`src/rtl/prog_loader_pkg.sv`:
```
// Shared types and default widths for the MIPS program-memory loader.
package prog_loader_pkg;

   typedef enum logic [2:0] {
      ST_IDLE    = 3'd0,
      ST_ZERO    = 3'd1,
      ST_LOAD    = 3'd2,
      ST_RELEASE = 3'd3,
      ST_RUN     = 3'd4,
      ST_ERR     = 3'd5
   } loader_state_t;

   localparam int unsigned DEF_ADDR_W        = 8;
   localparam int unsigned DEF_DATA_W        = 32;
   localparam int unsigned DEF_CLEAR_ON_LOAD = 1;
   localparam int unsigned DEF_CLR_CYCLES    = 2;

endpackage

```
`src/rtl/prog_loader_if.sv`:
```
// Instruction-word stream from the host into the loader (valid/ready handshake).
interface prog_loader_if
   import prog_loader_pkg::*;
#(
   parameter int unsigned DATA_W = DEF_DATA_W
);
   logic              word_valid;
   logic [DATA_W-1:0] word_data;
   logic              word_last;
   logic              word_ready;

   modport master (output word_valid, word_data, word_last, input word_ready);
   modport slave  (input word_valid, word_data, word_last, output word_ready);
endinterface

```
`src/rtl/prog_loader.sv`:
```
// Program-memory loader: optional zero-fill, sequential word load, then timed
// release of the core from clear.
module prog_loader
   import prog_loader_pkg::*;
#(
   parameter int unsigned ADDR_W        = DEF_ADDR_W,
   parameter int unsigned DATA_W        = DEF_DATA_W,
   parameter int unsigned CLEAR_ON_LOAD = DEF_CLEAR_ON_LOAD,
   parameter int unsigned CLR_CYCLES    = DEF_CLR_CYCLES
) (
   input  logic                clk,
   input  logic                clr_n,
   input  logic                start,
   input  logic                halt,
   prog_loader_if.slave        word_if,
   output logic                prog_w,
   output logic [ADDR_W-1:0]   prog_addr,
   output logic [DATA_W-1:0]   prog_data,
   output logic                cpu_clr,
   output logic                cpu_run,
   output logic                busy,
   output logic                done,
   output logic                err,
   output logic [ADDR_W:0]     word_count
);

   localparam int unsigned DEPTH = 1 << ADDR_W;
   localparam int unsigned CNT_W = ADDR_W + 1;
   localparam int unsigned REL_W = (CLR_CYCLES > 1) ? $clog2(CLR_CYCLES) : 1;

   loader_state_t     state_q, state_d;
   logic              prog_w_q, prog_w_d;
   logic [ADDR_W-1:0] prog_addr_q, prog_addr_d;
   logic [DATA_W-1:0] prog_data_q, prog_data_d;
   logic [CNT_W-1:0]  word_count_q, word_count_d;
   logic [REL_W-1:0]  rel_cnt_q, rel_cnt_d;
   logic              word_ready_q, word_ready_d;
   logic              cpu_clr_q, cpu_clr_d;
   logic              cpu_run_q, cpu_run_d;
   logic              busy_q, busy_d;
   logic              done_q, done_d;
   logic              err_q, err_d;
   logic              xfer_c;
   logic              restart_c;

   // Next-state, memory-write and counter logic; prog_addr doubles as the zero-fill pointer.
   always_comb begin
      state_d      = state_q;
      prog_w_d     = 1'b0;
      prog_addr_d  = prog_addr_q;
      prog_data_d  = prog_data_q;
      word_count_d = word_count_q;
      rel_cnt_d    = rel_cnt_q;
      restart_c    = 1'b0;
      xfer_c       = word_if.word_valid && word_ready_q;

      unique case (state_q)
         ST_IDLE: restart_c = start;
         ST_ZERO: begin
            if (prog_addr_q == ADDR_W'(DEPTH - 1)) begin
               state_d = ST_LOAD;
            end else begin
               prog_w_d    = 1'b1;
               prog_addr_d = prog_addr_q + ADDR_W'(1);
            end
         end
         ST_LOAD: begin
            if (xfer_c) begin
               prog_w_d     = 1'b1;
               prog_addr_d  = word_count_q[ADDR_W-1:0];
               prog_data_d  = word_if.word_data;
               word_count_d = word_count_q + CNT_W'(1);
               if (word_if.word_last) begin
                  state_d   = ST_RELEASE;
                  rel_cnt_d = '0;
               end else if (word_count_q == CNT_W'(DEPTH - 1)) begin
                  state_d = ST_ERR;
               end
            end
         end
         ST_RELEASE: begin
            if (rel_cnt_q == REL_W'(CLR_CYCLES - 1)) begin
               state_d = ST_RUN;
            end else begin
               rel_cnt_d = rel_cnt_q + REL_W'(1);
            end
         end
         ST_RUN: begin
            if (halt) begin
               state_d = ST_IDLE;
            end else begin
               restart_c = start;
            end
         end
         ST_ERR:  restart_c = start;
         default: state_d = ST_IDLE;
      endcase

      if (restart_c) begin
         word_count_d = '0;
         if (CLEAR_ON_LOAD != 0) begin
            state_d     = ST_ZERO;
            prog_w_d    = 1'b1;
            prog_addr_d = '0;
            prog_data_d = '0;
         end else begin
            state_d = ST_LOAD;
         end
      end
   end

   // Status outputs follow the next state so they line up with the registered state.
   always_comb begin
      word_ready_d = (state_d == ST_LOAD);
      busy_d       = (state_d == ST_ZERO) || (state_d == ST_LOAD) || (state_d == ST_RELEASE);
      done_d       = (state_d == ST_RUN);
      err_d        = (state_d == ST_ERR);
      cpu_run_d    = (state_d == ST_RUN);
      cpu_clr_d    = (state_d != ST_RUN);
   end

   always_ff @(posedge clk) begin
      if (!clr_n) begin
         state_q      <= ST_IDLE;
         prog_w_q     <= 1'b0;
         prog_addr_q  <= '0;
         prog_data_q  <= '0;
         word_count_q <= '0;
         rel_cnt_q    <= '0;
         word_ready_q <= 1'b0;
         cpu_clr_q    <= 1'b1;
         cpu_run_q    <= 1'b0;
         busy_q       <= 1'b0;
         done_q       <= 1'b0;
         err_q        <= 1'b0;
      end else begin
         state_q      <= state_d;
         prog_w_q     <= prog_w_d;
         prog_addr_q  <= prog_addr_d;
         prog_data_q  <= prog_data_d;
         word_count_q <= word_count_d;
         rel_cnt_q    <= rel_cnt_d;
         word_ready_q <= word_ready_d;
         cpu_clr_q    <= cpu_clr_d;
         cpu_run_q    <= cpu_run_d;
         busy_q       <= busy_d;
         done_q       <= done_d;
         err_q        <= err_d;
      end
   end

   assign word_if.word_ready = word_ready_q;
   assign prog_w             = prog_w_q;
   assign prog_addr          = prog_addr_q;
   assign prog_data          = prog_data_q;
   assign cpu_clr            = cpu_clr_q;
   assign cpu_run            = cpu_run_q;
   assign busy               = busy_q;
   assign done               = done_q;
   assign err                = err_q;
   assign word_count         = word_count_q;

endmodule

```
`src/flat_wrapper.sv`:
```
// flat-port wrapper written by rule: the top's interface ports become plain ports
module prog_loader_flat import prog_loader_pkg::*;
#(
   parameter int unsigned ADDR_W        = DEF_ADDR_W,
   parameter int unsigned DATA_W        = DEF_DATA_W,
   parameter int unsigned CLEAR_ON_LOAD = DEF_CLEAR_ON_LOAD,
   parameter int unsigned CLR_CYCLES    = DEF_CLR_CYCLES
)
  (clk, clr_n, start, halt, prog_w, prog_addr, prog_data, cpu_clr, cpu_run, busy, done, err, word_count, word_if_word_valid, word_if_word_data, word_if_word_last, word_if_word_ready);
  prog_loader_if #(.DATA_W(DATA_W)) word_if_i ();
  input  logic clk;
  input  logic clr_n;
  input  logic start;
  input  logic halt;
  output logic prog_w;
  output logic [ADDR_W-1:0] prog_addr;
  output logic [DATA_W-1:0] prog_data;
  output logic cpu_clr;
  output logic cpu_run;
  output logic busy;
  output logic done;
  output logic err;
  output logic [ADDR_W:0] word_count;
  input wire logic [$bits(word_if_i.word_valid)-1:0] word_if_word_valid;
  input wire logic [$bits(word_if_i.word_data)-1:0] word_if_word_data;
  input wire logic [$bits(word_if_i.word_last)-1:0] word_if_word_last;
  output wire logic [$bits(word_if_i.word_ready)-1:0] word_if_word_ready;
  assign word_if_i.word_valid = word_if_word_valid;
  assign word_if_i.word_data = word_if_word_data;
  assign word_if_i.word_last = word_if_word_last;
  assign word_if_word_ready = word_if_i.word_ready;
  prog_loader #(.ADDR_W(ADDR_W), .DATA_W(DATA_W), .CLEAR_ON_LOAD(CLEAR_ON_LOAD), .CLR_CYCLES(CLR_CYCLES)) u_core (.clk(clk), .clr_n(clr_n), .start(start), .halt(halt), .word_if(word_if_i), .prog_w(prog_w), .prog_addr(prog_addr), .prog_data(prog_data), .cpu_clr(cpu_clr), .cpu_run(cpu_run), .busy(busy), .done(done), .err(err), .word_count(word_count));
endmodule
```
`config.mk`:
```
export PLATFORM = ihp-sg13g2
export DESIGN_NAME = prog_loader_flat
export DESIGN_NICKNAME = d
export VERILOG_FILES = /design/src/rtl/prog_loader_pkg.sv /design/src/rtl/prog_loader_if.sv /design/src/rtl/prog_loader.sv /design/src/flat_wrapper.sv
export SDC_FILE = /design/constraint.sdc
export NUM_CORES = 1
export LEC_CHECK = 0
export ABC_CLOCK_PERIOD_IN_PS = 1450
export BUFFER_PORTS_ARGS = -buffer_cell sg13g2_buf_2
export CORE_UTILIZATION = 45
export DETAILED_ROUTE_END_ITERATION = 8
export GPL_TIMING_DRIVEN = 1
export PLACE_DENSITY_LB_ADDON = 0.25
export SLEW_MARGIN = 25
export SYNTH_ARGS = -nofsm -noshare
export SYNTH_HDL_FRONTEND = slang
export SYNTH_SLANG_ARGS = --single-unit
```
`constraint.sdc`:
```
create_clock -name clk -period 1.45 [get_ports clk]
set_clock_uncertainty 0.1 [all_clocks]
set_input_delay 0.145 -clock clk [delete_from_list [all_inputs] [get_ports clk]]
set_output_delay 0.145 -clock clk [all_outputs]
set_load 0.005 [all_outputs]
```
==> results of run 1 <==
==> cells by family (layout without fill, tap and decap cells) <==
kind of cell,Yosys count,after routing
buffers and inverters,21,189
AND/OR/NAND/NOR,153,153
other,1,59
AO/OA/AOI/OAI,65,65
XOR/XNOR,9,9
flip-flops,59,59
multiplexers,2,2
==> worst max-delay path by stage <==
stage	end	slack, ns
final	u_core.prog_w$_SDFF_PN0_	0.09
after global routing	u_core.done$_SDFF_PN0_	-0.004
after CTS	u_core.prog_w$_SDFF_PN0_	0.01
after detailed placement	u_core.done$_SDFF_PN0_	0.1
after global placement	u_core.done$_SDFF_PN0_	0.15
after floorplan	u_core.done$_SDFF_PN0_	0.22
==> area by class of cell <==
cell class                 instances  area share (%)
clock buffer                      17            5.17
clock inverter                     5           0.359
inverter                           4           0.287
multi-input combinational        229            27.3
sequential                        59            38.2
tie                               59            5.65
timing repair buffer             163            23.0
==> through the flow <==
step | area [µm²] | worst slack [ns] | TNS (ns)
4_1_cts | 7540 | 0.0113 | 0
3_3_place_gp | 6530 | 0.146 | 0
3_5_place_dp | 6530 | 0.0973 | 0
5_1_grt | 7580 | -0.00400 | -0.00400
2_1_floorplan | 5540 | 0.225 | 0
6_report | 7580 | 0.0903 | 0
==> metal layers <==
layer | vias up | routed length [µm] | global-route usage [%]
Metal1 | 1481 | - | -
Metal2 | 1232 | 6540 | 23.3
Metal3 | 94 | 4730 | 11.6
Metal4 | 2 | 516 | 0
Metal5 | - | 23 | 0
==> cell usage in the layout (no fill, tap or decap), types with 3 or more instances in the layout <==
cell type and count:
tiehi 59, buf_1 20, xor2_1 7, a21oi_1 46
nor2_1 18, nor3_1 7, dfrbpq_2 3, and2_1 8
nand2_1 79, nand3_1 8, o21ai_1 13, buf_8 18
nor2b_1 7, inv_1 9, nand2b_1 3, nand4_1 6
dlygate4sd3_1 36, nand3b_1 5, buf_4 3, buf_2 103
dfrbpq_1 56
==> power by group through the flow <==
stage	sequential, W	clock [W]	combinational (W)
detailed placement	0.00224	0	0.000148
floorplan	0.00224	0	0.0000806
global route	0.00221	0.00141	0.000239
CTS	0.00221	0.00134	0.000210
global placement	0.00224	0	0.000149
finish	0.00222	0.00131	0.000217
==> worst register-to-register path: cells and delay by family, from the launching register on <==
| kind | cells | stage delay [ns] |
|---|---|---|
| buffers and inverters | 1 | 0.38 |
| AO/OA/AOI/OAI | 2 | 0.18 |
| flip-flops | 1 | 0.21 |
| AND/OR/NAND/NOR | 2 | 0.38 |
==> flip-flops by register name (all words and copies together), names as in the netlist, 3 cells and up <==
register,flops
u_core.state_q,3
u_core.prog_addr,8
u_core.word_count,9
u_core.prog_data,32
==> synth_stat cells <==
cell type  instances  area (µm²)
nand2b_2           1        14.5
a21oi_1           46         417
a22oi_1            2        21.7
tiehi              1        7.26
a221oi_1           2        29.0
a21oi_2            1        14.5
nand4_1            6        65.3
or2_1              2        18.1
buf_2              5        45.4
dfrbpq_1          59        2890
nor2_2             1        10.9
buf_8              1        23.6
or3_1              1        12.7
nand2_1           79         573
a21o_1             1        12.7
xor2_1             7         102
nor4_1             2        21.8
and2_2             1        10.9
buf_1             11        79.8
and2_1             8        72.6
nor2_1            19         138
nand2b_1           3        27.2
nor3_1             7        63.5
mux2_1             2        36.3
o21ai_1           13         118
and3_1             1        12.7
nand3b_1           5        63.5
nand3_1            8        72.6
nor2b_1            7        63.5
inv_1              4        21.8
and4_1             1        14.5
nor3_2             1        16.3
xnor2_1            2        29.0
==> what timing repair did <==
action | in CTS | in global routing
setup buffers | 0 | 2
setup endpoints to repair | 0 | 7
gates resized for setup | 0 | 5
endpoints found under the hold margin | 40 | 0
hold buffers | 36 | 0
==> flow_summary.ini, run 1 <==
[final_layout]
utilization_pct = 70.0
fin_nets = 571
multiInputGateArea_um2 = 2070
regArea_um2 = 2900
nFillCells = 529
area_growth_pct = 47.9
finalNonFillerCells = 536
n_antenna_cell = 0
drive_gt1_share_pct = 25.0

[worst_setup_path]
startpoint = u_core.prog_addr[2]$_SDFFE_PP0P_
cp_slowest_cell = dlygate4sd3_1
timing.rr.start = u_core.prog_addr[2]$_SDFFE_PP0P_
crit_path_end_kind = flop
worst_ep_arrival_time_ns = 1.47
r2r-end = u_core.prog_w$_SDFF_PN0_
critPathRequiredTime_ns = 1.56
critical_path_buf_inv_count = 1
cpLargestDelayFamily = simple AND/OR/NAND/NOR gates
slowest_delay_ns = 0.38
r2r_slack_ns = 0.09
path_depth = 5
worstPathCellList = nand4_1, or3_1, a21oi_2, a21oi_1, dlygate4sd3_1
start_kind = flop
rr_worst_depth = 5
critical_path_class = reg2reg
cp_max_fo = 6

[logic_synthesis]
syn_area_um2 = 5120
syn_area_per_cell_um2 = 16.5
yosys_warnings = 1
yosysUniqueCellTypes = 33
synthCells = 310
muxShareOfSynthArea_pct = 0.709
synth-compound-area-share_pct = 12.0
synth_comb_area_leader = simple AND/OR/NAND/NOR gates
synth_simple_gate_area_share_pct = 24.8
synth-seq-cells = 59
synthXorXnorAreaFrac_pct = 2.55
yosysSeqAreaShare_pct = 56.5

[clocking]
clock-sinks = 59
cts_root_buf = buf_4
clock_path_buffers = 2
htreeDepth = 4
cts.clk_slew.worst_paths_ns = 0.03
clk_latency_ns = 0.33
cts_inserted_buffers = 17
cts_tree = built

[floorplan]
dieArea_um2 = 20100
coreArea_um2 = 10800
num_io_pins = 94
taps = 0
initial_core_util_pct = 47.3
chipHeight_um = 142
rows = 27
die_w_um = 142

[run_status]
status = finished, violations left
violations = max-fanout violations

[worst_hold_path]
holdPathStages = 5
hold_path_class = in2reg
min_to = u_core.rel_cnt_q$_SDFFE_PN0P_
hold_start = word_if_word_valid

[grt]
grtUsageTotal_pct = 8.39
grt_max_degree = 17
overflow = 0
antenna_found_initial = 0
grt_pass1_vias = 2849
grt_pass1_wl_um = 18400

[routing]
drt_iter0_drc = 199
vias_per_cell = 5.24
wl_um = 11800
ant_nets = 0
avgRoutedWirePerCell_um = 22.0
route.detailed.drc = 0
firstDrtPassIters = 4
vias = 2809

[pwr]
p_int_w = 0.00317
combPwrFrac_pct = 5.8
ir_drop_v = 0.00999
p_clk_share_pct = 35.0
switchingPower_w = 0.000570
leakagePower_nw = 251
swShare_pct = 15.2
seq_power_share_pct = 59.2
power.density_nw_per_um2 = 494
power.total_w = 0.00374

[timing]
tightest_slew_ns = 0.275
fin_crit_sh_pct = 93.8
drv_slew = 0
finalSetupViolCount = 0
hold_slack_ns = 0.0984
fmax_mhz = 735
hold_viol = 0
maxSlewHeadroom_pct = 89.0
drv_fanout = 1
fin_crit_ns = 1.36

[place]
gp_congestion = 0.524
dp_hpwl_um = 8670
port_buffers = 93
dp_cells = 476

[flow_run]
drv_cap = 0
Power figures use the tool's default switching activity.
==> run 2: changes to the inputs <==
- ABC_AREA: default -> 1
==> flow_summary.ini, run 2 <==
[pwr]
leakagePower_nw = 250
power.density_nw_per_um2 = 502
seq_power_share_pct = 59.6
p_clk_share_pct = 34.8
swShare_pct = 15.2
ir_drop_v = 0.00633
switchingPower_w = 0.000568
combPwrFrac_pct = 5.7
power.total_w = 0.00374
p_int_w = 0.00318

[routing]
route.detailed.drc = 0
wl_um = 11400
avgRoutedWirePerCell_um = 20.6
firstDrtPassIters = 4
vias_per_cell = 5.01
ant_nets = 0
drt_iter0_drc = 170
vias = 2780

[worst_setup_path]
crit_path_end_kind = flop
start_kind = flop
worst_ep_arrival_time_ns = 1.42
cp_max_fo = 8
critical_path_class = reg2reg
rr_worst_depth = 8
r2r_slack_ns = 0.13
r2r-end = u_core.prog_data[28]$_SDFFE_PP0P_
timing.rr.start = u_core.word_if.word_ready$_SDFF_PN0_
critPathRequiredTime_ns = 1.56

[timing]
fmax_mhz = 758
drv_slew = 0
finalSetupViolCount = 0
fin_crit_ns = 1.32
drv_fanout = 1
hold_slack_ns = 0.0307
hold_viol = 0
fin_crit_sh_pct = 90.9
tightest_slew_ns = 0.256
maxSlewHeadroom_pct = 89.8

[logic_synthesis]
synth_top_cells_by_area = dfrbpq_1, nand2_1, a21oi_1
synth_top_area_share_pct = 57.5
yosysUniqueCellTypes = 24
synthCells = 325
synth-seq-cells = 59
yosysTopAreaCell = dfrbpq_1
yosys_warnings = 1
synth_most_common_cell = nand2_1
ys_top_cells_by_count = nand2_1, dfrbpq_1, a21oi_1
syn_area_um2 = 5030
ys.flop_type = dfrbpq_1
yosysSeqAreaShare_pct = 57.5
syn_area_per_cell_um2 = 15.5

[clocking]
clock-sinks = 59
clock_path_buffers = 2
cts_root_buf = buf_4
clk_latency_ns = 0.33
cts_inserted_buffers = 17
htreeDepth = 4
cts_tree = built
cts.clk_slew.worst_paths_ns = 0.03

[flow_run]
drv_cap = 0

[floorplan]
initial_core_util_pct = 46.9
rows = 27
dieArea_um2 = 19800
chipHeight_um = 141
die_w_um = 141
num_io_pins = 94
coreArea_um2 = 10700
taps = 0

[grt]
grt.busiest_layer = Metal2
overflow = 0
antenna_found_initial = 0
grt_use_metal4_pct = 0
grtUsageTotal_pct = 8.26
grtUsagemetal2_pct = 21.7
grt_pass1_wl_um = 18000
grt_pass1_vias = 2856
grtUsagemetal3_pct = 12.4
grt_max_degree = 17

[run_status]
violations = max-fanout violations
status = finished, violations left

[final_layout]
final_common_cell = buf_2
drive_gt1_share_pct = 23.4
largest_reg_flops = 32
area_growth_pct = 48.4
n_antenna_cell = 0
design_area_um2 = 7460
fin_nets = 590
nFillCells = 532
utilization_pct = 69.6
layout_common_cells = buf_2, nand2_1, dfrbpq_1, tiehi, a21oi_1

[worst_hold_path]
hold_path_class = in2reg
min_to = u_core.rel_cnt_q$_SDFFE_PN0P_
hold_start = word_if_word_last
holdPathStages = 4

[place]
gp_congestion = 0.541
port_buffers = 93
placed_area_um2 = 6460
dp_hpwl_um = 8520
==> run 2: cell families (layout without fill, tap and decap cells) <==
logic type	after synthesis	in the layout	synth area share [%]
xor+xnor	1	1	0.289
buf+inv	40	212	5.02
compound gates	54	54	9.89
other cells	1	59	0.144
flops	59	59	57.5
simple gates	170	170	27.2
==> run 2: layout make-up <==
type	count	area, µm²	area share, %
Clock buffer	17	392	5.25
Clock inverter	5	27.2	0.365
Inverter	27	154	2.07
Multi-Input combinational cell	225	1890	25.3
Sequential cell	59	2890	38.7
Tie cell	59	428	5.74
Timing Repair Buffer	163	1680	22.5
==> run 2: worst max path at each step <==
stage	from	end	slack [ns]	cells after the start
final	u_core.word_if.word_ready$_SDFF_PN0_	u_core.prog_data[28]$_SDFFE_PP0P_	0.13	8
after CTS	u_core.word_if.word_ready$_SDFF_PN0_	u_core.prog_data[13]$_SDFFE_PP0P_	0.09	8
after floorplan	u_core.prog_addr[0]$_SDFFE_PP0P_	u_core.busy$_SDFF_PN0_	0.24	7
after global placement	u_core.word_if.word_ready$_SDFF_PN0_	u_core.prog_data[31]$_SDFFE_PP0P_	0.12	8
after global routing	u_core.word_if.word_ready$_SDFF_PN0_	u_core.prog_data[28]$_SDFFE_PP0P_	-0.02	8
after detailed placement	word_if_word_valid	u_core.prog_data[25]$_SDFFE_PP0P_	0.10	9
==> run 2: stage by stage <==
step | setup slack, ns | instances | setup TNS (ns)
CTS | 0.0866 | 549 | 0
detailed placement | 0.100 | 495 | 0
floorplan | 0.239 | 383 | 0
finish | 0.131 | 555 | 0
global route | -0.0173 | 555 | -0.0306
global placement | 0.120 | 495 | 0
==> run 2: critical path: stages (launching register included) <==
cell      delay [ns]
dfrbpq_1        0.19
nand2_1         0.12
inv_1           0.09
nand2_2         0.11
buf_1           0.18
buf_1           0.14
buf_1           0.15
nand2_1         0.05
a21oi_1         0.06
==> run 2: layer usage <==
layer   share of wire (%)  wire, µm
Metal5                  0         0
Metal4                4.0       459
Metal3                 41      4680
Metal2                 55      6270
==> run 2: timing repair <==
item / in CTS / in global routing
setup buffers: 0 / 6
gates resized for setup: 0 / 4
endpoints found under the hold margin: 32 / 0
endpoints found under the setup margin: 0 / 23
hold buffers: 32 / 0
==> run 2: power by group through the flow <==
stage               Combinational [W]  Clock, W  Sequential, W
CTS                          0.000204   0.00133        0.00223
detailed placement           0.000150         0        0.00225
floorplan                   0.0000753         0        0.00225
global route                 0.000234   0.00140        0.00223
finish                       0.000212   0.00130        0.00223
global placement             0.000148         0        0.00225
==> run 3: changes to the inputs <==
- CORE_MARGIN: default -> 20
- TNS_END_PERCENT: default -> 5
==> flow_summary.ini, run 3 (synthesized netlist as in run 2, its figures left out) <==
[timing]
hold_slack_ns = 0.0331
maxSlewHeadroom_pct = 88.5
finalSetupViolCount = 0
fin_crit_ns = 1.35
fmax_mhz = 739
tightest_slew_ns = 0.290
drv_fanout = 1
drv_slew = 0
hold_viol = 0
fin_crit_sh_pct = 93.3

[clocking]
htreeDepth = 4
clock_path_buffers = 2
cts_root_buf = buf_4
cts_inserted_buffers = 17
cts_tree = built
clk_latency_ns = 0.33
clock-sinks = 59
cts.clk_slew.worst_paths_ns = 0.03

[pwr]
switchingPower_w = 0.000573
leakagePower_nw = 258
p_clk_share_pct = 34.8
power.density_nw_per_um2 = 503
swShare_pct = 15.3
seq_power_share_pct = 59.6
ir_drop_v = 0.00460
combPwrFrac_pct = 5.6
p_int_w = 0.00317
power.total_w = 0.00375

[worst_setup_path]
r2r_slack_ns = 0.1
endpoint = u_core.busy$_SDFF_PN0_
timing.rr.start = u_core.prog_addr[0]$_SDFFE_PP0P_
critPathRequiredTime_ns = 1.55
crit_path_end_kind = flop
start_kind = flop
startpoint = u_core.prog_addr[0]$_SDFFE_PP0P_
cp_max_fo = 6
critical_path_class = reg2reg
r2r-end = u_core.busy$_SDFF_PN0_
worst_ep_arrival_time_ns = 1.46
rr_worst_depth = 8

[floorplan]
dieArea_um2 = 21200
taps = 0
num_io_pins = 94
die_w_um = 146
rows = 27
initial_core_util_pct = 46.9
coreArea_um2 = 10700
chipHeight_um = 146

[final_layout]
nFillCells = 501
fin_nets = 583
final_common_cell = buf_2
n_antenna_cell = 0
utilization_pct = 69.4
area_growth_pct = 48.2
design_area_um2 = 7450
layout_common_cells = buf_2, nand2_1, dfrbpq_1, tiehi, a21oi_1
largest_reg_flops = 32
finalNonFillerCells = 548
drive_gt1_share_pct = 23.7

[place]
gp_congestion = 0.553
dp_cells = 487
dp_hpwl_um = 8850
port_buffers = 93
placed_area_um2 = 6410

[routing]
ant_nets = 0
vias = 2774
route.detailed.drc = 0
firstDrtPassIters = 5
vias_per_cell = 5.06
avgRoutedWirePerCell_um = 22.0
wl_um = 12100
drt_iter0_drc = 123

[run_status]
status = finished, violations left
violations = max-fanout violations

[grt]
grt_pass1_wl_um = 18300
overflow = 0
grt_max_degree = 17
grt_pass1_vias = 2803
antenna_found_initial = 0
grtUsageTotal_pct = 7.79

[worst_hold_path]
hold_path_class = in2reg

[flow_run]
drv_cap = 0
-- run 3: cell count changes in the layout (fill, tap and decap cells not counted), sizes merged --
| cell | previous run | this run |
|---|---|---|
| dlygate4sd3 | 32 | 34 |
| buf | 148 | 139 |
-- run 3: critical path, stage by stage (launching register included) --
cell	delay [ns]
dfrbpq_1	0.24
nand3_1	0.13
nor3_2	0.11
nand4_1	0.13
buf_2	0.13
nand2_2	0.05
nand3_1	0.20
nor2b_1	0.10
nor3_1	0.05
-- run 3: layout make-up --
type,count,area (µm²),area share [%]
Clock inverter,5,27.2,0.365
Inverter,27,151,2.02
Sequential cell,59,2890,38.8
Tie cell,59,428,5.75
Multi-Input combinational cell,225,1890,25.4
Clock buffer,17,392,5.26
Timing Repair Buffer,156,1670,22.5
-- run 3: what timing repair did --
item | CTS | global route
setup endpoints to repair | 0 | 23
hold endpoints to repair | 38 | 1
gates resized for setup | 0 | 3
setup buffers | 0 | 5
hold buffers | 33 | 1
-- run 3: worst min path at each step --
stage / from / end / slack (ns) / depth (start not counted)
finish: start / u_core.word_count[6]$_SDFFE_PP0P_ / 0.03 / 6
detailed placement: u_core.prog_data[13]$_SDFFE_PP0P_ / u_core.prog_data[13]$_SDFFE_PP0P_ / 0.19 / 2
global placement: u_core.prog_data[26]$_SDFFE_PP0P_ / u_core.prog_data[26]$_SDFFE_PP0P_ / 0.19 / 2
floorplan: word_if_word_data[0] / u_core.prog_data[0]$_SDFFE_PP0P_ / 0.16 / 2
CTS: word_if_word_last / u_core.rel_cnt_q$_SDFFE_PN0P_ / 0.005 / 4
global route: start / u_core.word_count[6]$_SDFFE_PP0P_ / 0.06 / 6
-- run 3: metal layers --
metal	track usage, %	wire length [µm]	part of all wire (%)	up-vias
Metal5	0	0	0	-
Metal4	0	441	3.7	0
Metal3	11.0	4650	39	72
Metal2	21.5	6980	58	1224
Metal1	-	-	-	1478
-- run 3: stage by stage --
| step | setup slack, ns | setup TNS [ns] |
|---|---|---|
| CTS | 0.0518 | 0 |
| floorplan | 0.239 | 0 |
| finish | 0.0976 | 0 |
| global placement | 0.0805 | 0 |
| detailed placement | 0.0538 | 0 |
| global route | -0.0346 | -0.133 |
-- run 3: power groups by stage --
stage	clock network, W	logic (W)	registers [W]
finish	0.00130	0.000211	0.00223
floorplan	0	0.0000753	0.00225
detailed placement	0	0.000143	0.00225
CTS	0.00133	0.000198	0.00223
global placement	0	0.000141	0.00225
global route	0.00140	0.000230	0.00223
